This design was run with modified .lib files in place of the original ASAP7 PDK's. Gate delays, capacitances and power were changed (see the excerpt below), so these are not the results of the original ASAP7. The PDK's .lef, .gds and wire RC files are unchanged.

**src/rtl/blvds_frame_writer_pkg.sv**
```systemverilog
// BLVDS frame writer: shared constants and state encoding.
// The uPP reader also imports this package.
package blvds_frame_writer_pkg;

    localparam logic [15:0] SYNC_WORD_DEF   = 16'hA5A5;
    localparam logic [8:0]  FRAME_WORDS_DEF = 9'd256;
    localparam logic [8:0]  TIMEOUT_DEF     = 9'd500;

    typedef enum logic [1:0] {
        ST_HUNT    = 2'd0,
        ST_PAYLOAD = 2'd1,
        ST_DONE    = 2'd2
    } fw_state_e;

    function automatic logic [8:0] sat_inc9(
        input logic [8:0] v,
        input logic [8:0] lim
    );
        return (v >= lim) ? lim : v + 9'd1;
    endfunction

endpackage

```
**src/rtl/blvds_frame_writer_watchdog.sv**
```systemverilog
// Payload idle counter: clears on activity, saturates,
// flags expiry on the cycle the count reaches TIMEOUT.
module blvds_frame_writer_watchdog
    import blvds_frame_writer_pkg::*;
#(
    parameter logic [8:0] TIMEOUT = TIMEOUT_DEF
) (
    input  logic clk,
    input  logic rst_n,
    input  logic en,
    input  logic clr,
    output logic expire
);

    logic [8:0] idle_q;
    logic [8:0] idle_d;

    always_comb begin
        idle_d = idle_q;
        if (!en || clr) begin
            idle_d = 9'd0;
        end else begin
            idle_d = sat_inc9(idle_q, TIMEOUT);
        end
    end

    assign expire = en && !clr && (idle_d == TIMEOUT);

    always_ff @(posedge clk or negedge rst_n) begin
        if (!rst_n) begin
            idle_q <= 9'd0;
        end else begin
            idle_q <= idle_d;
        end
    end

endmodule

```
**src/rtl/blvds_frame_writer.sv**
```systemverilog
// Hunts for a sync word, forwards a fixed-length payload
// into a FIFO, and signals frame end / overflow / timeout.
module blvds_frame_writer
    import blvds_frame_writer_pkg::*;
#(
    parameter logic [15:0] SYNC_WORD   = SYNC_WORD_DEF,
    parameter logic [8:0]  FRAME_WORDS = FRAME_WORDS_DEF,
    parameter logic [8:0]  TIMEOUT     = TIMEOUT_DEF
) (
    input  logic        iCLK,
    input  logic        iRST_N,
    input  logic [15:0] iDATA,
    input  logic        iVALID,
    input  logic        iFULL,
    output logic [15:0] oDATA,
    output logic        oWR_REQ,
    output logic        oFRAME_END,
    output logic        oOVF,
    output logic        oTMO,
    output logic [15:0] oFRAME_CNT
);

    fw_state_e   state_q;
    fw_state_e   state_d;
    logic [8:0]  wcnt_q;
    logic [8:0]  wcnt_d;
    logic [8:0]  wcnt_inc;
    logic        wr_q;
    logic        wr_d;
    logic [15:0] data_q;
    logic [15:0] data_d;
    logic        ovf_q;
    logic        ovf_d;
    logic        tmo_q;
    logic        tmo_d;
    logic [15:0] frame_cnt_q;
    logic [15:0] frame_cnt_d;
    logic        expire;

    blvds_frame_writer_watchdog #(
        .TIMEOUT (TIMEOUT)
    ) u_watchdog (
        .clk    (iCLK),
        .rst_n  (iRST_N),
        .en     (state_q == ST_PAYLOAD),
        .clr    (iVALID),
        .expire (expire)
    );

    assign wcnt_inc = wcnt_q + 9'd1;

    always_comb begin
        state_d     = state_q;
        wcnt_d      = wcnt_q;
        wr_d        = 1'b0;
        data_d      = data_q;
        ovf_d       = ovf_q;
        tmo_d       = 1'b0;
        frame_cnt_d = frame_cnt_q;
        unique case (state_q)
            ST_HUNT: begin
                if (iVALID && (iDATA == SYNC_WORD)) begin
                    state_d = ST_PAYLOAD;
                    wcnt_d  = 9'd0;
                    ovf_d   = 1'b0;
                end
            end
            ST_PAYLOAD: begin
                if (iVALID) begin
                    wcnt_d = wcnt_inc;
                    if (iFULL) begin
                        ovf_d = 1'b1;
                    end else begin
                        wr_d   = 1'b1;
                        data_d = iDATA;
                    end
                    if (wcnt_inc == FRAME_WORDS) begin
                        state_d = ST_DONE;
                    end
                end else if (expire) begin
                    // partial frame: reader is told to flush
                    state_d = ST_HUNT;
                    tmo_d   = 1'b1;
                end
            end
            ST_DONE: begin
                frame_cnt_d = frame_cnt_q + 16'd1;
                state_d     = ST_HUNT;
            end
            default: begin
                state_d = ST_HUNT;
            end
        endcase
    end

    always_ff @(posedge iCLK or negedge iRST_N) begin
        if (!iRST_N) begin
            state_q     <= ST_HUNT;
            wcnt_q      <= 9'd0;
            wr_q        <= 1'b0;
            data_q      <= 16'd0;
            ovf_q       <= 1'b0;
            tmo_q       <= 1'b0;
            frame_cnt_q <= 16'd0;
        end else begin
            state_q     <= state_d;
            wcnt_q      <= wcnt_d;
            wr_q        <= wr_d;
            data_q      <= data_d;
            ovf_q       <= ovf_d;
            tmo_q       <= tmo_d;
            frame_cnt_q <= frame_cnt_d;
        end
    end

    assign oDATA      = data_q;
    assign oWR_REQ    = wr_q;
    assign oFRAME_END = (state_q == ST_DONE) || tmo_q;
    assign oOVF       = ovf_q;
    assign oTMO       = tmo_q;
    assign oFRAME_CNT = frame_cnt_q;

endmodule

```
**config.mk**
```make
export PLATFORM = asap7
export DESIGN_NAME = blvds_frame_writer
export DESIGN_NICKNAME = d
export VERILOG_FILES = /design/src/rtl/blvds_frame_writer_pkg.sv /design/src/rtl/blvds_frame_writer_watchdog.sv /design/src/rtl/blvds_frame_writer.sv
export SDC_FILE = /design/constraint.sdc
export NUM_CORES = 1
export LEC_CHECK = 0
export ABC_AREA = 1
export BC_NLDM_LIB_FILES = /design/modified/asap7sc7p5t_AO_RVT_FF_nldm_211120.lib /design/modified/asap7sc7p5t_INVBUF_RVT_FF_nldm_220122.lib /design/modified/asap7sc7p5t_OA_RVT_FF_nldm_211120.lib /design/modified/asap7sc7p5t_SIMPLE_RVT_FF_nldm_211120.lib /design/modified/asap7sc7p5t_SEQ_RVT_FF_nldm_220123.lib
export BUFFER_PORTS_ARGS = -buffer_cell BUFx2_ASAP7_75t_R
export CAP_MARGIN = 20
export CORE_MARGIN = 2
export CORE_UTILIZATION = 58
export CORNER = BC
export CTS_CLUSTER_DIAMETER = 5
export CTS_CLUSTER_SIZE = 24
export DETAILED_ROUTE_END_ITERATION = 6
export GPL_ROUTABILITY_DRIVEN = 1
export MAX_ROUTING_LAYER = M5
export PLACE_DENSITY = 0.82
export SYNTH_ARGS = -nofsm -noshare
export SYNTH_HDL_FRONTEND = slang
export SYNTH_HIERARCHICAL = 1
export SYNTH_MINIMUM_KEEP_SIZE = 0
export SYNTH_SLANG_ARGS = --single-unit
```
**constraint.sdc**
```tcl
# times in ps, capacitances in fF
create_clock -name iCLK -period 285 [get_ports iCLK]
set_input_delay 28.5 -clock iCLK [delete_from_list [all_inputs] [get_ports iCLK]]
set_output_delay 28.5 -clock iCLK [all_outputs]
set_load 2 [all_outputs]
```
**asap7_excerpts/config.mk**
```make
# Excerpt of asap7/config.mk
# A value set with ?= is a default, which the design's own settings replace.
export DONT_USE_CELLS          = *x1p*_ASAP7* *xp*_ASAP7*
export DONT_USE_CELLS          += SDF* ICG*
export MIN_ROUTING_LAYER       ?= M2
export MIN_CLK_ROUTING_LAYER   ?= M4
export MAX_ROUTING_LAYER       ?= M7
```
**asap7_excerpts/tech.lef**
```lef
# Excerpt of asap7/lef/asap7_tech_1x_201209.lef
LAYER M2
  TYPE ROUTING ;
  DIRECTION HORIZONTAL ;
  WIDTH 0.018 ;
  PITCH 0.045 0.036 ;
END M2
LAYER M3
  TYPE ROUTING ;
  DIRECTION VERTICAL ;
  PITCH 0.036 ;
  WIDTH 0.018 ;
END M3
LAYER M4
  TYPE ROUTING ;
  DIRECTION HORIZONTAL ;
  PITCH 0.048 ;
  WIDTH 0.024 ;
END M4
LAYER M5
  TYPE ROUTING ;
  DIRECTION VERTICAL ;
  PITCH 0.048 ;
  WIDTH 0.024 ;
END M5
LAYER M6
  TYPE ROUTING ;
  DIRECTION HORIZONTAL ;
  PITCH 0.064 ;
  WIDTH 0.032 ;
END M6
LAYER M7
  TYPE ROUTING ;
  DIRECTION VERTICAL ;
  PITCH 0.064 ;
  WIDTH 0.032 ;
  TYPE ROUTING ;
  DIRECTION VERTICAL ;
END M7
# Excerpt of asap7/lef/asap7sc7p5t_28_R_1x_220121a.lef
SITE asap7sc7p5t
  CLASS CORE ;
  SIZE 0.054 BY 0.270 ;
END asap7sc7p5t
```
**asap7_excerpts/setRC.tcl**
```tcl
# Excerpt of asap7/setRC.tcl
# kohm/um and fF/um, for estimates until the routed wires are extracted.
set_layer_rc -layer M2 -resistance 4.62311E-02 -capacitance 1.84542E-01
set_layer_rc -layer M3 -resistance 3.63251E-02 -capacitance 1.53955E-01
set_layer_rc -layer M4 -resistance 2.03083E-02 -capacitance 1.89434E-01
set_layer_rc -layer M5 -resistance 1.93005E-02 -capacitance 1.71593E-01
set_layer_rc -layer M6 -resistance 1.18619E-02 -capacitance 1.76146E-01
set_layer_rc -layer M7 -resistance 1.25311E-02 -capacitance 1.47030E-01
set_wire_rc -signal -resistance 3.23151E-02 -capacitance 1.73323E-01
set_wire_rc -clock -resistance 5.13971E-02 -capacitance 1.44549E-01
```
**asap7_excerpts/modified/cells.lib**
```liberty
/* Modified .lib (not the original ASAP7 values) */
/* Excerpt of the modified library that the flow read. Cells: for some kinds of gate, the type with
   the most total area after synthesis of the first run. It also covers part of the worst setup path
   after layout of the first run. Delay tables are given for some arcs of that path, cut to the rows
   and columns near its slews and loads. The other tables are samples, cut to their first index
   points. All files have the units and conditions of the first. Other cells, attributes and tables
   are omitted. */
/* /design/modified/asap7sc7p5t_AO_RVT_FF_nldm_211120.lib (modified) */
library (asap7sc7p5t_AO_RVT_FF_nldm_211120) {
  delay_model : table_lookup;
  capacitive_load_unit (1,ff);
  leakage_power_unit : "1pW";
  time_unit : "1ps";
  voltage_unit : "1V";
  nom_voltage : 0.77;
  lu_table_template (delay_template_7x7_x1) {
    variable_1 : input_net_transition;
    variable_2 : total_output_net_capacitance;
  }
  cell (AOI21x1_ASAP7_75t_R) {
    area : 0.11664;
    leakage_power () {
      value : 92.1036;
    }
    pin (Y) {
      direction : output;
      function : "(!A1 * !B) + (!A2 * !B)";
      max_capacitance : 23.04;
      timing () {
        related_pin : "A1";
        timing_sense : negative_unate;
        timing_type : combinational;
        cell_rise (delay_template_7x7_x1) {
          index_1 ("5, 10, 20");
          index_2 ("0.36, 0.72");
          values ( \
            "6.20687, 7.28454", \
            "7.18468, 8.38273", \
            "8.5225, 9.902" \
          );
        }
      }
    }
    pin (A1) {
      direction : input;
      capacitance : 1.153;
      rise_capacitance : 1.13765;
      fall_capacitance : 1.153;
    }
    pin (A2) {
      direction : input;
      capacitance : 1.01349;
      rise_capacitance : 1.01262;
      fall_capacitance : 1.01349;
    }
    pin (B) {
      direction : input;
      capacitance : 1.15471;
      rise_capacitance : 1.15471;
      fall_capacitance : 1.15239;
    }
  }
}
/* /design/modified/asap7sc7p5t_INVBUF_RVT_FF_nldm_220122.lib (modified) */
library (asap7sc7p5t_INVBUF_RVT_FF_nldm_211120) {
  lu_table_template (delay_template_7x7_x1) {
    variable_1 : input_net_transition;
    variable_2 : total_output_net_capacitance;
  }
  cell (BUFx6f_ASAP7_75t_R) {
    area : 0.1458;
    leakage_power () {
      value : 365.302;
    }
    pin (Y) {
      direction : output;
      function : "A";
      max_capacitance : 184.32;
      timing () {
        related_pin : "A";
        timing_sense : positive_unate;
        timing_type : combinational;
        cell_rise (delay_template_7x7_x1) {
          index_1 ("5, 10, 20");
          index_2 ("2.88, 5.76, 11.52");
          values ( \
            "10.0616, 11.5905, 14.2342", \
            "11.4797, 13.0008, 15.6216", \
            "13.7614, 15.3001, 17.9322" \
          );
        }
      }
    }
    pin (A) {
      direction : input;
      capacitance : 1.06653;
      rise_capacitance : 1.06653;
      fall_capacitance : 1.0637;
    }
  }
  cell (INVx1_ASAP7_75t_R) {
    area : 0.04374;
    leakage_power () {
      value : 41.7487;
    }
    pin (Y) {
      direction : output;
      function : "!A";
      max_capacitance : 46.08;
    }
    pin (A) {
      direction : input;
      capacitance : 0.594833;
      rise_capacitance : 0.5948;
      fall_capacitance : 0.594833;
    }
  }
  cell (INVx4_ASAP7_75t_R) {
    area : 0.08748;
    pin (Y) {
      direction : output;
      function : "!A";
      max_capacitance : 184.32;
      timing () {
        related_pin : "A";
        timing_sense : negative_unate;
        timing_type : combinational;
        cell_fall (delay_template_7x7_x1) {
          index_1 ("10, 20, 40");
          index_2 ("2.88, 5.76");
          values ( \
            "5.4463, 7.5174", \
            "6.8449, 9.5466", \
            "8.56458, 12.2144" \
          );
        }
      }
    }
    pin (A) {
      direction : input;
      capacitance : 2.25617;
      rise_capacitance : 2.25617;
      fall_capacitance : 2.25296;
    }
  }
}
/* /design/modified/asap7sc7p5t_OA_RVT_FF_nldm_211120.lib (modified) */
library (asap7sc7p5t_OA_RVT_FF_nldm_211120) {
  lu_table_template (delay_template_7x7_x1) {
    variable_1 : input_net_transition;
    variable_2 : total_output_net_capacitance;
  }
  cell (OA21x2_ASAP7_75t_R) {
    area : 0.10206;
    leakage_power () {
      value : 150.359;
    }
    pin (Y) {
      direction : output;
      function : "(A1 * B) + (A2 * B)";
      max_capacitance : 92.16;
      timing () {
        related_pin : "A1";
        timing_sense : positive_unate;
        timing_type : combinational;
        cell_rise (delay_template_7x7_x1) {
          index_1 ("5, 10, 20");
          index_2 ("1.44, 2.88, 5.76");
          values ( \
            "24.1436, 28.0499, 34.7413", \
            "26.3995, 30.3069, 36.993", \
            "30.7248, 34.5919, 41.2644" \
          );
        }
      }
    }
    pin (A1) {
      direction : input;
      capacitance : 0.581256;
      rise_capacitance : 0.573513;
      fall_capacitance : 0.581256;
    }
    pin (A2) {
      direction : input;
      capacitance : 0.609581;
      rise_capacitance : 0.609581;
      fall_capacitance : 0.609516;
    }
    pin (B) {
      direction : input;
      capacitance : 0.598142;
      rise_capacitance : 0.598142;
      fall_capacitance : 0.591497;
    }
  }
}
/* /design/modified/asap7sc7p5t_SIMPLE_RVT_FF_nldm_211120.lib (modified) */
library (asap7sc7p5t_SIMPLE_RVT_FF_nldm_250407) {
  lu_table_template (delay_template_7x7) {
    variable_1 : input_net_transition;
    variable_2 : total_output_net_capacitance;
  }
  power_lut_template (power_template_7x7) {
    variable_1 : input_transition_time;
    variable_2 : total_output_net_capacitance;
  }
  cell (AND2x2_ASAP7_75t_R) {
    area : 0.08748;
    cell_leakage_power : 176.382;
    leakage_power () {
      value : 176.382;
    }
    pin (Y) {
      direction : output;
      function : "(A * B)";
      max_capacitance : 92.16;
      timing () {
        related_pin : "A";
        timing_sense : positive_unate;
        timing_type : combinational;
        cell_fall (delay_template_7x7) {
          index_1 ("5, 10, 20");
          index_2 ("1.44, 2.88");
          values ( \
            "12.5706, 14.4883", \
            "14.0163, 15.9342", \
            "16.8433, 18.7621" \
          );
        }
      }
    }
    pin (A) {
      direction : input;
      capacitance : 0.605114;
      rise_capacitance : 0.605114;
      fall_capacitance : 0.593033;
    }
    pin (B) {
      direction : input;
      capacitance : 0.617402;
      rise_capacitance : 0.616469;
      fall_capacitance : 0.617402;
    }
  }
  cell (NAND3x1_ASAP7_75t_R) {
    area : 0.16038;
    cell_leakage_power : 130.996;
    leakage_power () {
      value : 130.996;
    }
    pin (Y) {
      direction : output;
      function : "(!A) + (!B) + (!C)";
      max_capacitance : 46.08;
      timing () {
        related_pin : "C";
        timing_sense : negative_unate;
        timing_type : combinational;
        cell_rise (delay_template_7x7) {
          index_1 ("5, 10, 20, 40");
          index_2 ("1.44, 2.88");
          values ( \
            "11.12, 14.5366", \
            "12.5203, 15.9565", \
            "15.4648, 18.9099", \
            "20.6237, 24.6962" \
          );
        }
      }
      internal_power () {
        related_pin : "C";
        rise_power (power_template_7x7) {
          index_1 ("5, 10, 20");
          index_2 ("0.72, 1.44");
          values ( \
            "1.09391, 1.09602", \
            "1.07654, 1.0785", \
            "1.06388, 1.06577" \
          );
        }
      }
    }
    pin (A) {
      direction : input;
      capacitance : 1.37806;
      rise_capacitance : 1.37378;
      fall_capacitance : 1.37806;
    }
    pin (B) {
      direction : input;
      capacitance : 1.3405;
      rise_capacitance : 1.3405;
      fall_capacitance : 1.29697;
    }
    pin (C) {
      direction : input;
      capacitance : 1.29341;
      rise_capacitance : 1.29341;
      fall_capacitance : 1.2452;
    }
  }
  cell (NOR2x1_ASAP7_75t_R) {
    area : 0.08748;
    cell_leakage_power : 77.5252;
    leakage_power () {
      value : 77.5252;
    }
    pin (Y) {
      direction : output;
      function : "(!A * !B)";
      max_capacitance : 46.08;
      internal_power () {
        related_pin : "B";
        rise_power (power_template_7x7) {
          index_1 ("5, 10");
          index_2 ("0.72, 1.44");
          values ( \
            "0.565294, 0.578358", \
            "0.550769, 0.561603" \
          );
        }
      }
    }
    pin (A) {
      direction : input;
      capacitance : 0.904235;
      rise_capacitance : 0.873783;
      fall_capacitance : 0.904235;
    }
    pin (B) {
      direction : input;
      capacitance : 0.916478;
      rise_capacitance : 0.916478;
      fall_capacitance : 0.914851;
    }
  }
  cell (NOR2x2_ASAP7_75t_R) {
    area : 0.1458;
    pin (Y) {
      direction : output;
      function : "(!A * !B)";
      max_capacitance : 92.16;
      timing () {
        related_pin : "A";
        timing_sense : negative_unate;
        timing_type : combinational;
        cell_rise (delay_template_7x7) {
          index_1 ("5, 10, 20, 40");
          index_2 ("1.44, 2.88, 5.76");
          values ( \
            "5.94184, 7.61937, 10.8949", \
            "6.9874, 8.72332, 12.0188", \
            "8.33753, 10.414, 14.0713", \
            "10.1495, 12.7021, 17.0793" \
          );
        }
      }
    }
    pin (A) {
      direction : input;
      capacitance : 1.7499;
      rise_capacitance : 1.69219;
      fall_capacitance : 1.7499;
    }
    pin (B) {
      direction : input;
      capacitance : 1.84806;
      rise_capacitance : 1.84806;
      fall_capacitance : 1.84456;
    }
  }
  cell (OR2x2_ASAP7_75t_R) {
    area : 0.08748;
    cell_leakage_power : 149.519;
    leakage_power () {
      value : 149.519;
    }
    pin (Y) {
      direction : output;
      function : "(A) + (B)";
      max_capacitance : 92.16;
      timing () {
        related_pin : "A";
        timing_sense : positive_unate;
        timing_type : combinational;
        cell_rise (delay_template_7x7) {
          index_1 ("5, 10");
          index_2 ("1.44, 2.88");
          values ( \
            "16.1406, 18.8021", \
            "17.9042, 20.5588" \
          );
        }
      }
    }
    pin (A) {
      direction : input;
      capacitance : 0.637272;
      rise_capacitance : 0.623277;
      fall_capacitance : 0.637272;
    }
    pin (B) {
      direction : input;
      capacitance : 0.634967;
      rise_capacitance : 0.634967;
      fall_capacitance : 0.634333;
    }
  }
  cell (TIEHIx1_ASAP7_75t_R) {
    area : 0.04374;
    cell_leakage_power : 1.22808;
    leakage_power () {
      value : 1.22808;
    }
    pin (H) {
      direction : output;
      function : "1";
    }
  }
  cell (XOR2x2_ASAP7_75t_R) {
    area : 0.16038;
    cell_leakage_power : 208.19;
    leakage_power () {
      value : 208.19;
    }
    pin (Y) {
      direction : output;
      function : "(A * !B) + (!A * B)";
      max_capacitance : 92.16;
      timing () {
        related_pin : "A";
        timing_sense : non_unate;
        timing_type : combinational;
        cell_rise (delay_template_7x7) {
          index_1 ("5, 10");
          index_2 ("1.44, 2.88");
          values ( \
            "26.7568, 29.7514", \
            "28.4565, 31.4558" \
          );
        }
      }
    }
    pin (A) {
      direction : input;
      capacitance : 1.01574;
      rise_capacitance : 0.937093;
      fall_capacitance : 1.01574;
    }
    pin (B) {
      direction : input;
      capacitance : 1.10337;
      rise_capacitance : 1.10337;
      fall_capacitance : 1.0967;
    }
  }
}
/* /design/modified/asap7sc7p5t_SEQ_RVT_FF_nldm_220123.lib (modified) */
library (asap7sc7p5t_SEQ_RVT_FF_nldm_220123) {
  lu_table_template (delay_template_7x7) {
    variable_1 : input_net_transition;
    variable_2 : total_output_net_capacitance;
  }
  power_lut_template (passive_power_template_7x1) {
    variable_1 : input_transition_time;
  }
  cell (DFFASRHQNx1_ASAP7_75t_R) {
    area : 0.37908;
    leakage_power () {
      value : 276.473;
    }
    pin (QN) {
      direction : output;
      function : "IQN";
      max_capacitance : 46.08;
      timing () {
        related_pin : "CLK";
        timing_sense : non_unate;
        timing_type : rising_edge;
        cell_rise (delay_template_7x7) {
          index_1 ("10, 20, 40, 80");
          index_2 ("2.88, 5.76");
          values ( \
            "40.6584, 48.883", \
            "42.9599, 51.1871", \
            "46.299, 54.5255", \
            "50.6735, 58.8951" \
          );
        }
      }
    }
    pin (CLK) {
      direction : input;
      capacitance : 0.402522;
      rise_capacitance : 0.402522;
      fall_capacitance : 0.402366;
      internal_power () {
        when : "(!D * !RESETN * !SETN * !QN)";
        rise_power (passive_power_template_7x1) {
          index_1 ("5, 10, 20");
          values ( \
            "0.30774, 0.303287, 0.298974" \
          );
        }
      }
    }
    pin (D) {
      direction : input;
      capacitance : 0.498743;
      rise_capacitance : 0.498743;
      fall_capacitance : 0.496409;
    }
    pin (RESETN) {
      direction : input;
      capacitance : 0.642327;
      rise_capacitance : 0.642327;
      fall_capacitance : 0.640242;
    }
    pin (SETN) {
      direction : input;
      capacitance : 0.931568;
      rise_capacitance : 0.929688;
      fall_capacitance : 0.931568;
    }
    ff (IQN,IQNN) {
      clear : "!SETN";
      clocked_on : "CLK";
      next_state : "!D";
      preset : "!RESETN";
    }
  }
}
```
# results with the modified .lib
The excerpt's cells in the synthesized netlist of the first run:

Cells by type
* DFFASRHQNx1: count 55, area 20.849 um^2
* NOR2x1: count 50, area 4.374 um^2
* NAND3x1: count 21, area 3.368 um^2
* INVx1: count 57, area 2.493 um^2
* XOR2x2: count 15, area 2.406 um^2
* NOR2x2: count 15, area 2.187 um^2
* AOI21x1: count 13, area 1.516 um^2
* AND2x2: count 11, area 0.962 um^2
* BUFx6f: count 2, area 0.292 um^2
* OA21x2: count 1, area 0.102 um^2
* INVx4: count 1, area 0.087 um^2
* OR2x2: count 1, area 0.087 um^2
* TIEHIx1: count 2, area 0.087 um^2
* types not in the excerpt (15): count 88, area 9.375 um^2
* total: count 332, area 48.187 um^2

Slew, load and delay along the final worst setup path of the first run:

Loads are pin plus wire capacitance. Wire resistance can move a delay away from a plain table lookup.

* path type: reg2reg
* launch clock arrival: 35.5 ps

Arcs
* DFFASRHQNx1: arc CLK -> QN, transitions rise -> rise, input wire delay 0.0 ps, slew at the input 28.2 ps, fanout 4, output load 5.55 fF, arc delay 51.7 ps, arrival at the output 87.2 ps
* INVx4: arc A -> Y, transitions rise -> fall, input wire delay 0.5 ps, slew at the input 37.2 ps, fanout 3, output load 5.42 fF, arc delay 11.2 ps, arrival at the output 98.9 ps
* NOR2x2: arc B -> Y, transitions fall -> rise, input wire delay 0.5 ps, slew at the input 15.0 ps, fanout 10, output load 12.01 fF, arc delay 19.1 ps, arrival at the output 118.5 ps
* INVx1: arc A -> Y, transitions rise -> fall, input wire delay 0.7 ps, slew at the input 38.0 ps, fanout 1, output load 1.00 fF, arc delay 10.1 ps, arrival at the output 129.3 ps
* NOR2x1: arc B -> Y, transitions fall -> rise, input wire delay 0.1 ps, slew at the input 12.6 ps, fanout 3, output load 5.95 fF, arc delay 19.0 ps, arrival at the output 148.3 ps
* INVx8: arc A -> Y, transitions rise -> fall, input wire delay 0.4 ps, slew at the input 34.0 ps, fanout 5, output load 7.02 fF, arc delay 8.9 ps, arrival at the output 157.6 ps
* NOR2x2: arc A -> Y, transitions fall -> rise, input wire delay 0.6 ps, slew at the input 12.1 ps, fanout 3, output load 2.90 fF, arc delay 9.0 ps, arrival at the output 167.2 ps
* INVx2: arc A -> Y, transitions rise -> fall, input wire delay 0.2 ps, slew at the input 13.4 ps, fanout 1, output load 0.95 fF, arc delay 5.1 ps, arrival at the output 172.5 ps
* NOR2x1: arc B -> Y, transitions fall -> rise, input wire delay 0.0 ps, slew at the input 5.5 ps, fanout 2, output load 1.54 fF, arc delay 7.2 ps, arrival at the output 179.7 ps
* NOR2x1: arc A -> Y, transitions rise -> fall, input wire delay 0.1 ps, slew at the input 11.7 ps, fanout 1, output load 1.32 fF, arc delay 9.1 ps, arrival at the output 188.9 ps
* NAND3x1: arc C -> Y, transitions fall -> rise, input wire delay 0.1 ps, slew at the input 10.9 ps, fanout 1, output load 1.75 fF, arc delay 13.5 ps, arrival at the output 202.5 ps
* NOR2x2: arc A -> Y, transitions rise -> fall, input wire delay 0.1 ps, slew at the input 17.4 ps, fanout 2, output load 1.57 fF, arc delay 9.0 ps, arrival at the output 211.6 ps
* INVx1: arc A -> Y, transitions fall -> rise, input wire delay 0.1 ps, slew at the input 9.3 ps, fanout 1, output load 0.77 fF, arc delay 6.3 ps, arrival at the output 218.0 ps
* AND3x1: arc C -> Y, transitions rise -> rise, input wire delay 0.1 ps, slew at the input 7.2 ps, fanout 2, output load 2.16 fF, arc delay 18.9 ps, arrival at the output 236.9 ps
* NOR2x1: arc A -> Y, transitions rise -> fall, input wire delay 0.1 ps, slew at the input 15.5 ps, fanout 2, output load 1.74 fF, arc delay 10.9 ps, arrival at the output 247.9 ps
* AND2x2: arc A -> Y, transitions fall -> fall, input wire delay 0.1 ps, slew at the input 13.6 ps, fanout 1, output load 0.93 fF, arc delay 14.3 ps, arrival at the output 262.3 ps
* NOR2x1: arc A -> Y, transitions fall -> rise, input wire delay 0.0 ps, slew at the input 6.1 ps, fanout 1, output load 0.53 fF, arc delay 5.8 ps, arrival at the output 268.1 ps

* arrival time: 268.2 ps
* required time: 312.6 ps
* path slack: 44.5 ps

# results with the modified .lib
==> flow_summary.json, run 1 <==
{
  "run_status": "finished, final reports clean",
  "mostFrequentLayoutCell": "BUFx2_ASAP7_75t_R",
  "dpl-instance-area_um2": 55.86,
  "finalHoldViolations": 0,
  "route.detailed.wl_per_inst_um": 1.539,
  "power_leakage_nw": 39.31,
  "critPathCaptureType": "flop",
  "aggregate_global_route_resource_usage_pct": 7.428,
  "grt_max_degree": 56,
  "synth_seq_cells": 55,
  "synth.area.top_cells": "DFFASRHQNx1_ASAP7_75t_R 43%, NOR2x1_ASAP7_75t_R 9.1%, NAND3x1_ASAP7_75t_R 7.0%",
  "final_min_period_over_clock_period_pct": 84.40,
  "cts.reportedPaths.clkPinSlew_ps": 30,
  "drv_slew": 0,
  "num-fill-cells": 434,
  "io_buffer_count": 55,
  "detail_route.wirelength_um": 785,
  "dieWidth_um": 13.11,
  "vias": 2857,
  "startpoint_type": "flop",
  "post_synth_and_or_nand_nor_area_fraction_pct": 36.52,
  "fp-row-count": 33,
  "worstPathArrival_ps": 268,
  "class_of_the_tightest_hold_or_removal_check": "input port to flop",
  "io_pins": 56,
  "cts_buffers": 5,
  "area.sequential_um2": 20.85,
  "internal-power_uw": 222.5,
  "ctsLongestPathBuffers": 2,
  "fraction_of_power_spent_switching_nets_pct": 30.79,
  "tightest_slew_ps": 146.1,
  "number_of_drc_markers_in_iteration_0": 109,
  "power.density_nw_per_um2": 5685,
  "synth-compound-area-share_pct": 6.445,
  "cts_repair_resized_insts": 0,
  "main_combinational_cell_family_by_area_after_synthesis": "simple AND/OR/NAND/NOR gates",
  "synthesized_area_fraction_occupied_by_xor_and_xnor_cells_pct": 5.356,
  "clock_power_share_pct": 39.9,
  "clock_latency_at_the_later_pin_of_the_worst_skew_pair_ps": 36,
  "ys_seq_area_share_pct": 43.27,
  "skew_ps": 3.396,
  "cap_violations": 0,
  "crit_required_ps": 313,
  "grt.busiest_layer": "M2",
  "routed_via_count_divided_by_cell_count": 5.602,
  "tritoncts_clock_tree": "done",
  "synthesis.area_um2": 48.19,
  "timing_worst_setup_path_type": "flop to flop",
  "drt.antenna.violating_nets": 0,
  "switching_power_uw": 98.98,
  "power.share.combinational_pct": 7.8,
  "die_y_um": 13.11,
  "final_design_area_no_fill_um2": 56.56,
  "via_count_of_the_first_global_routing_pass": 2847,
  "firstDrtPassIters": 4,
  "cts.sinks": 55,
  "final.min_clock_period_ps": 240.5,
  "setup-tns-final_ps": 0,
  "hpwlAfterDp_um": 639.3,
  "ys.warnings.count": 33,
  "postSynthAreaPerCell_um2": 0.1451,
  "areaGrowthSynthToFinish_pct": 17.37,
  "post_route_cells_drive_above_1_share_pct": 29.50,
  "mostFrequentLayoutCells": "62 x BUFx2_ASAP7_75t_R, 57 x INVx1_ASAP7_75t_R, 55 x DFFASRHQNx1_ASAP7_75t_R, 55 x TIEHIx1_ASAP7_75t_R, 50 x NOR2x1_ASAP7_75t_R",
  "maxSlewHeadroom_pct": 54.34,
  "grt_util_m4_pct": 2.002,
  "worst_ir_drop_vdd_v": 0.002239,
  "synth_adder_area_share_pct": 0,
  "multi_input_comb_area_um2": 23.28,
  "m3_usage_grt_pct": 11.49,
  "timing.final.setup_violations": 0,
  "cts_root_buffer": "BUFx2_ASAP7_75t_R",
  "core_region_area_um2": 80.35,
  "start_util_pct": 59.97,
  "insertedDiodeCount": 0,
  "cells_after_synth": 332,
  "top_area_cell_type_share_of_the_netlist_area_pct": 43.27,
  "cts_htree_levels": 2,
  "max_freq_ghz": 4.158,
  "gpl.final_weighted_congestion": 0.5926,
  "r2r_slack_ps": 44,
  "floorplan.die_area_um2": 172.0,
  "cp_max_fo": 10,
  "grt_first_pass_wirelength_um": 1317,
  "synth.lib_cells_used.distinct": 28,
  "drc": 0,
  "design.final.nets": 463,
  "overflow": 0,
  "grt_setup_unrepaired": "no",
  "yosysTopAreaCell": "DFFASRHQNx1_ASAP7_75t_R",
  "share_seq_of_total_power_pct": 52.4,
  "grt_util_m2_pct": 12.08
}
[power groups by stage]
stage | logic, mW | registers (mW) | clock network (mW)
2_1_floorplan | 0.00968 | 0.174 | 0
5_1_grt | 0.0269 | 0.168 | 0.138
3_3_place_gp | 0.0244 | 0.174 | 0
4_1_cts | 0.0245 | 0.168 | 0.128
6_report | 0.0250 | 0.168 | 0.128
3_5_place_dp | 0.0244 | 0.174 | 0
[worst paths after layout]
check / from / end / cells past startpoint
min: iDATA[1] / oDATA[1] / 2
max in group asynchronous: iRST_N / oDATA[4] / 1
min in group asynchronous: iRST_N / u_watchdog/idle_q[4] / 1
max reg2reg: state_q[1] / state_q[1] / 16
min reg2reg: oFRAME_CNT[6] / oFRAME_CNT[6] / 1
max: state_q[1] / state_q[1] / 16
[final cells by class]
cell class	instances	area share (%)
Tie cell	55	4.254
Inverter	70	5.981
Timing Repair Buffer	56	7.218
Sequential cell	55	36.87
Clock inverter	2	0.3351
Multi-Input combinational cell	200	41.17
Clock buffer	6	0.7734
Tap cell	66	3.403
[cells by family (layout without fill, tap and decap cells)]
| kind of cell | Yosys count | after routing |
|---|---|---|
| and+or+nand+nor | 153 | 153 |
| xor gates and xnor gates | 16 | 16 |
| other | 2 | 55 |
| buffers and inverters | 75 | 134 |
| DFF | 55 | 55 |
| AOI/OAI and AO/OA | 31 | 31 |
[worst max-delay path, cell delays in order (launching register included)]
cell,delay (ps)
DFFASRHQNx1_ASAP7_75t_R,52
INVx4_ASAP7_75t_R,11
NOR2x2_ASAP7_75t_R,19
INVx1_ASAP7_75t_R,10
NOR2x1_ASAP7_75t_R,19
INVx8_ASAP7_75t_R,9
NOR2x2_ASAP7_75t_R,9
INVx2_ASAP7_75t_R,5
NOR2x1_ASAP7_75t_R,7
NOR2x1_ASAP7_75t_R,9
NAND3x1_ASAP7_75t_R,13
NOR2x2_ASAP7_75t_R,9
INVx1_ASAP7_75t_R,6
AND3x1_ASAP7_75t_R,19
NOR2x1_ASAP7_75t_R,11
AND2x2_ASAP7_75t_R,14
NOR2x1_ASAP7_75t_R,6
[routing by layer]
metal  up-vias  wire [um]
M2        1538        289
M1        1150          -
M3         126        391
M4          43         53
M5           0         51
M7           -          0
M6           0          0
[cell usage after synthesis, drive strengths merged]
cell type and instances:
AND2 11, AND3 6, AND4 1, AO21 17, AOI21 13, BUF 5
DFFASRHQN 55, INV 70, NAND2 36, NAND3 24, NOR2 65, NOR3 9
OA21 1, OR2 1, TIEHI 2, XOR2 16
[state kept, by name, summed over array words and instances, names as in the netlist]
signal and cells:
oFRAME_CNT 16, wcnt_q 9, oWR_REQ 1, oTMO 1, state_q 2, oDATA 16, u_watchdog/idle_q 9, oOVF 1
[repair_timing]
action | in CTS | in global routing
endpoints found under the hold margin | 0 | 1
setup buffers | 0 | 0
endpoints found under the setup margin | 0 | 0
hold buffers | 0 | 1
[per-stage QoR]
step                power [mW]  util (%)  instances  hold WS [ps]  setup WS [ps]
CTS                     0.3210     70.30        509         3.388          44.63
global route            0.3336     70.39        510        0.3698          32.10
detailed placement      0.1985     69.52        501         36.03          46.50
global placement        0.1984     69.52        501         35.51          49.75
finish                  0.3215     70.39        510         3.636          44.47
floorplan               0.1836         -        385         14.13          57.59
Power figures use the tool's default switching activity.
==> run 2, diff against run 1 <==
--- a/config.mk
+++ b/config.mk
@@ -10,14 +10,14 @@
 export BUFFER_PORTS_ARGS = -buffer_cell BUFx2_ASAP7_75t_R
 export CAP_MARGIN = 20
 export CORE_MARGIN = 2
-export CORE_UTILIZATION = 58
+export CORE_UTILIZATION = 52
 export CORNER = BC
 export CTS_CLUSTER_DIAMETER = 5
 export CTS_CLUSTER_SIZE = 24
 export DETAILED_ROUTE_END_ITERATION = 6
 export GPL_ROUTABILITY_DRIVEN = 1
 export MAX_ROUTING_LAYER = M5
-export PLACE_DENSITY = 0.82
+export PLACE_DENSITY = 0.78
 export SYNTH_ARGS = -nofsm -noshare
 export SYNTH_HDL_FRONTEND = slang
 export SYNTH_HIERARCHICAL = 1
==> constraint.sdc (replaced) <==
# times in ps, capacitances in fF
create_clock -name iCLK -period 218 [get_ports iCLK]
set_input_delay 21.8 -clock iCLK [delete_from_list [all_inputs] [get_ports iCLK]]
set_output_delay 21.8 -clock iCLK [all_outputs]
set_load 2 [all_outputs]
# results with the modified .lib
==> run 2 against run 1 <==
Effect of this change:
- combinational power grew 62%
- via count grew 3.2%
- critical endpoint unchanged
- register-to-register slack worse by 37 ps
- power up 61%
- clock skew is 0.62 ps higher
- sequential power is 31% higher
- clock-buffer cell count increased by 1
==> flow_summary.json, run 2 (same netlist as run 1, synthesis figures left out) <==
{
  "drv_slew": 0,
  "dieWidth_um": 13.63,
  "power_leakage_nw": 42.55,
  "clock_power_share_pct": 49.8,
  "internal-power_uw": 388.5,
  "grt_max_degree": 56,
  "timing_worst_setup_path_type": "flop to flop",
  "timing.final.setup_violations": 0,
  "share_seq_of_total_power_pct": 42.4,
  "startpoint_type": "flop",
  "fraction_of_power_spent_switching_nets_pct": 25.07,
  "worst_ir_drop_vdd_v": 0.003367,
  "numPlacedInstances": 509,
  "drt.antenna.violating_nets": 0,
  "switching_power_uw": 130.0,
  "clock_latency_at_the_later_pin_of_the_worst_skew_pair_ps": 37,
  "power.share.combinational_pct": 7.8,
  "cts_repair_resized_insts": 0,
  "route.detailed.wl_per_inst_um": 1.495,
  "cts_htree_levels": 2,
  "cts.sinks": 55,
  "skew_ps": 4.012,
  "cts.reportedPaths.clkPinSlew_ps": 30,
  "floorplan.die_area_um2": 185.7,
  "design.final.nets": 486,
  "power.density_nw_per_um2": 8795,
  "crit_required_ps": 243,
  "via_count_of_the_first_global_routing_pass": 2902,
  "ctsLongestPathBuffers": 2,
  "cp_max_fo": 5,
  "overflow": 0,
  "class_of_the_tightest_hold_or_removal_check": "input port to asynchronous set/reset pin",
  "finalHoldViolations": 0,
  "post_route_cells_drive_above_1_share_pct": 33.40,
  "final_min_period_over_clock_period_pct": 96.42,
  "cts_root_buffer": "BUFx2_ASAP7_75t_R",
  "holdWs_ps": 1.508,
  "areaGrowthSynthToFinish_pct": 22.36,
  "worst_r2r_src": "u_watchdog/idle_q[4]",
  "routed_via_count_divided_by_cell_count": 5.490,
  "io_pins": 56,
  "mostFrequentLayoutCells": "77 x BUFx2_ASAP7_75t_R, 56 x INVx1_ASAP7_75t_R, 55 x DFFASRHQNx1_ASAP7_75t_R, 55 x TIEHIx1_ASAP7_75t_R, 49 x NOR2x1_ASAP7_75t_R",
  "final.min_clock_period_ps": 210.2,
  "critPathCaptureType": "flop",
  "io_buffer_count": 55,
  "run_status": "finished, final reports clean",
  "firstDrtPassIters": 3,
  "grt_first_pass_wirelength_um": 1326,
  "worstPathArrival_ps": 235,
  "vias": 2948,
  "hpwlAfterDp_um": 618.7,
  "die_y_um": 13.63,
  "fp-row-count": 35,
  "detail_route.wirelength_um": 803,
  "tritoncts_clock_tree": "done",
  "start_util_pct": 53.35,
  "tightest_slew_ps": 153.2,
  "aggregate_global_route_resource_usage_pct": 7.120,
  "max_freq_ghz": 4.758,
  "number_of_drc_markers_in_iteration_0": 92,
  "mostFrequentLayoutCell": "BUFx2_ASAP7_75t_R",
  "core_region_area_um2": 90.32,
  "multi_input_comb_area_um2": 23.34,
  "maxSlewHeadroom_pct": 52.12,
  "cap_violations": 0,
  "worstSetupStartpoint": "u_watchdog/idle_q[4]",
  "area.sequential_um2": 20.85,
  "gpl.final_weighted_congestion": 0.5912,
  "final_cell_count_no_fill": 537,
  "insertedDiodeCount": 0,
  "num-fill-cells": 471,
  "drc": 0,
  "cts_buffers": 5
}
==> run 2: cell count changes in the layout (fill, tap and decap cells not counted), sizes merged <==
cell  previous run  this run
BUF             62        86
INV             72        71
==> run 2: area by class of cell <==
| type | count | area share, % |
|---|---|---|
| Timing Repair Buffer | 79 | 9.941 |
| Tie cell | 55 | 4.080 |
| Clock inverter | 1 | 0.09891 |
| Tap cell | 70 | 3.462 |
| Multi-Input combinational cell | 200 | 39.59 |
| Sequential cell | 55 | 35.36 |
| Clock buffer | 7 | 1.706 |
| Inverter | 70 | 5.762 |
==> run 2: worst paths after layout <==
check	slack [ps]	endpoint	cells after the start
worst max-delay path	8	state_q[1]	14
worst min-delay path	2	oFRAME_CNT[15]	1
worst max register to register	8	state_q[1]	14
worst min register to register	36	oFRAME_CNT[6]	1
max in group asynchronous	175	wcnt_q[8]	1
min in group iCLK	8	oDATA[0]	3
==> run 2: power by group through the flow <==
stage,sequential (mW),combinational [mW],clock [mW]
6_report,0.220,0.0405,0.258
4_1_cts,0.220,0.0395,0.261
3_5_place_dp,0.227,0.0319,0
5_1_grt,0.220,0.0430,0.272
3_3_place_gp,0.227,0.0319,0
2_1_floorplan,0.227,0.0126,0
==> run 2: worst max-delay path: stages (launching register included) <==
cell and delay (ps):
DFFASRHQNx1_ASAP7_75t_R 53, NOR2x2_ASAP7_75t_R 11, NAND2x2_ASAP7_75t_R 9, NOR2x2_ASAP7_75t_R 13, NOR2x2_ASAP7_75t_R 11, INVx2_ASAP7_75t_R 5, NOR2x1_ASAP7_75t_R 8, NOR2x1_ASAP7_75t_R 10
NAND3x1_ASAP7_75t_R 11, NOR2x2_ASAP7_75t_R 9, INVx1_ASAP7_75t_R 6, AND3x1_ASAP7_75t_R 19, NOR2x1_ASAP7_75t_R 11, AND2x2_ASAP7_75t_R 14, NOR2x1_ASAP7_75t_R 6
==> run 2: metal layers <==
metal,wire length [um],track usage [%]
M3,412,11.25
M7,0,-
M6,0,-
M2,292,11.15
M4,53,2.056
M5,44,2.196
==> run 2: per-stage QoR <==
step           total power [mW]  cell area (um2)  worst slack [ps]  TNS, ps  utilization, %
6_report                 0.5186            58.96             7.811        0           65.28
5_1_grt                  0.5353            58.96           -0.8505  -0.8505           65.28
4_1_cts                  0.5206            58.63             7.568        0           64.91
3_5_place_dp             0.2594            56.40             13.07        0           62.44
3_3_place_gp             0.2593            56.40             15.34        0           62.44
2_1_floorplan            0.2399            50.58             1.114        0               -
==> run 2: repair_timing <==
item	4_1_cts	5_1_grt
hold endpoints to repair	16	1
endpoints found under the setup margin	0	1
hold buffers	16	1
setup buffers	0	3
==> run 3, diff against run 2 <==
--- a/config.mk
+++ b/config.mk
@@ -18,6 +18,7 @@
 export GPL_ROUTABILITY_DRIVEN = 1
 export MAX_ROUTING_LAYER = M5
 export PLACE_DENSITY = 0.78
+export REMOVE_ABC_BUFFERS = 1
 export SYNTH_ARGS = -nofsm -noshare
 export SYNTH_HDL_FRONTEND = slang
 export SYNTH_HIERARCHICAL = 1
# results with the modified .lib
==> run 3 against run 2 <==
Effect of this change:
- the run now ends with negative hold slack unresolved
- largest power group is now registers
- sequential share of layout area decreased by 0.079 points
- utilization increased by 0.15 points
- non-clock buffer count increased by 3
- setup slack improved by 2.4 ps
- final cell count increased by 0.56%
- critical path depth unchanged
- combinational power about the same
- largest cell class unchanged
==> flow_summary.json, run 3 (same netlist as run 1, synthesis figures left out) <==
{
  "run_status": "finished with violations",
  "failing_checks": "negative hold slack",
  "skew_ps": 4.669,
  "routed-wl-m4_um": 60,
  "drt.antenna.violating_nets": 0,
  "worst_r2r_src": "u_watchdog/idle_q[0]",
  "clock_latency_at_the_later_pin_of_the_worst_skew_pair_ps": 37,
  "cts.reportedPaths.clkPinSlew_ps": 32,
  "worstPathArrival_ps": 234,
  "core_region_area_um2": 90.32,
  "final_design_area_no_fill_um2": 59.09,
  "mostFrequentLayoutCells": "77 x BUFx2_ASAP7_75t_R, 57 x INVx1_ASAP7_75t_R, 55 x DFFASRHQNx1_ASAP7_75t_R, 55 x TIEHIx1_ASAP7_75t_R, 49 x NOR2x1_ASAP7_75t_R",
  "power.share.combinational_pct": 9.0,
  "design.final.nets": 489,
  "routed_via_count_divided_by_cell_count": 5.439,
  "dieWidth_um": 13.63,
  "detail_route.wirelength_um": 791,
  "start_util_pct": 53.35,
  "gpl.final_weighted_congestion": 0.6170,
  "die_y_um": 13.63,
  "cts_htree_levels": 2,
  "critPathCaptureType": "flop",
  "number_of_drc_markers_in_iteration_0": 79,
  "route.detailed.wl_per_inst_um": 1.465,
  "cts_root_buffer": "BUFx2_ASAP7_75t_R",
  "mostFrequentLayoutCell": "BUFx2_ASAP7_75t_R",
  "final_min_period_over_clock_period_pct": 95.34,
  "class_of_the_tightest_hold_or_removal_check": "input port to asynchronous set/reset pin",
  "cap_violations": 0,
  "crit_required_ps": 245,
  "clock_power_share_pct": 42.1,
  "worstSetupStartpoint": "u_watchdog/idle_q[0]",
  "fp-row-count": 35,
  "hpwlAfterDp_um": 631,
  "holdWs_ps": -0.6916,
  "io_pins": 56,
  "floorplan.die_area_um2": 185.7,
  "worst_ir_drop_vdd_v": 0.003927,
  "insertedDiodeCount": 0,
  "share_seq_of_total_power_pct": 48.9,
  "via_count_of_the_first_global_routing_pass": 2924,
  "internal-power_uw": 318.8,
  "power.density_nw_per_um2": 7614,
  "tritoncts_clock_tree": "done",
  "finalHoldViolations": 2,
  "post_route_cells_drive_above_1_share_pct": 33.83,
  "final.min_clock_period_ps": 207.8,
  "io_buffer_count": 55,
  "firstDrtPassIters": 3,
  "setup-tns-final_ps": 0,
  "dpl-instance-area_um2": 56.50,
  "switching_power_uw": 131.1,
  "grt_max_degree": 56,
  "cts_buffers": 5,
  "wl_m2_um": 274,
  "cts.sinks": 55,
  "drc": 0,
  "max_freq_ghz": 4.811,
  "grt_setup_unrepaired": "no",
  "overflow": 0,
  "timing.final.setup_violations": 0,
  "startpoint_type": "flop",
  "timing_worst_setup_path_type": "flop to flop",
  "areaGrowthSynthToFinish_pct": 22.63,
  "fraction_of_power_spent_switching_nets_pct": 29.14,
  "aggregate_global_route_resource_usage_pct": 7.141,
  "r2r_slack_ps": 10,
  "tightest_slew_ps": 151.7,
  "vias": 2937,
  "ctsLongestPathBuffers": 2,
  "maxSlewHeadroom_pct": 52.61,
  "m3_wirelength_um": 420,
  "power_leakage_nw": 42.81,
  "drv_slew": 0,
  "grt_first_pass_wirelength_um": 1336,
  "cp_max_fo": 4
}
run 3: path summary, 6_finish.rpt:
check,end,depth (start not counted)
hold / removal,oDATA[2],1
setup reg to reg,state_q[1],14
max in group asynchronous,wcnt_q[3],1
setup / recovery,state_q[1],14
hold reg to reg,oFRAME_CNT[6],1
min in group iCLK,oDATA[3],3
run 3: stage by stage:
| stage | hold slack, ps | std cells | worst slack, ps | utilization [%] | total power [mW] |
|---|---|---|---|---|---|
| after floorplan | 7.432 | 380 | -9.552 | - | 0.2399 |
| after global placement | 35.80 | 511 | 9.837 | 62.55 | 0.2590 |
| after detailed placement | 35.87 | 511 | 6.644 | 62.55 | 0.2592 |
| after CTS | 6.252 | 536 | 4.148 | 64.76 | 0.4534 |
| after global routing | 5.368 | 540 | 1.161 | 65.42 | 0.4667 |
| final | -0.6916 | 540 | 10.16 | 65.42 | 0.4499 |
run 3: area by class of cell:
class	instances	area, um2
fillers	456	31.23
multi-input cells	200	23.47
flip-flops and latches	55	20.85
repair buffers	82	6.182
inverters	70	3.383
tie cells	55	2.406
well taps	70	2.041
clock buffers	6	0.5395
clock inverters	2	0.2187
run 3: timing repair:
item,4_1_cts,5_1_grt
setup endpoints to repair,0,1
hold buffers,17,0
resized for setup,0,2
hold endpoints to repair,17,0
setup buffers,0,4
run 3: metal layers:
layer  up-vias  GRT usage, %  part of all wire (%)
M1        1201             -                     -
M2        1593         11.04                    35
M3         104         11.68                    53
M4          39         2.186                   7.6
M5           0         1.708                   4.4
M6           0             -                     0
M7           -             -                     0
run 3: critical path, stage by stage, from the launching register on:
cell                     delay, ps
DFFASRHQNx1_ASAP7_75t_R         52
NOR2x2_ASAP7_75t_R              14
NAND3x1_ASAP7_75t_R             16
NOR2x1_ASAP7_75t_R              10
NAND2x1_ASAP7_75t_R             11
NAND2x1_ASAP7_75t_R              7
NAND2x1_ASAP7_75t_R              8
NAND2x1_ASAP7_75t_R              8
NAND2x1_ASAP7_75t_R             10
NOR2x2_ASAP7_75t_R               7
INVx1_ASAP7_75t_R                6
AND3x1_ASAP7_75t_R              19
NOR2x1_ASAP7_75t_R              11
AND2x2_ASAP7_75t_R              14
NOR2x1_ASAP7_75t_R               6
run 3: power by group through the flow:
stage	combinational (mW)	sequential (mW)	clock, mW
finish	0.0404	0.220	0.190
global route	0.0431	0.220	0.203
CTS	0.0398	0.220	0.194
detailed placement	0.0317	0.227	0
global placement	0.0315	0.227	0
floorplan	0.0126	0.227	0
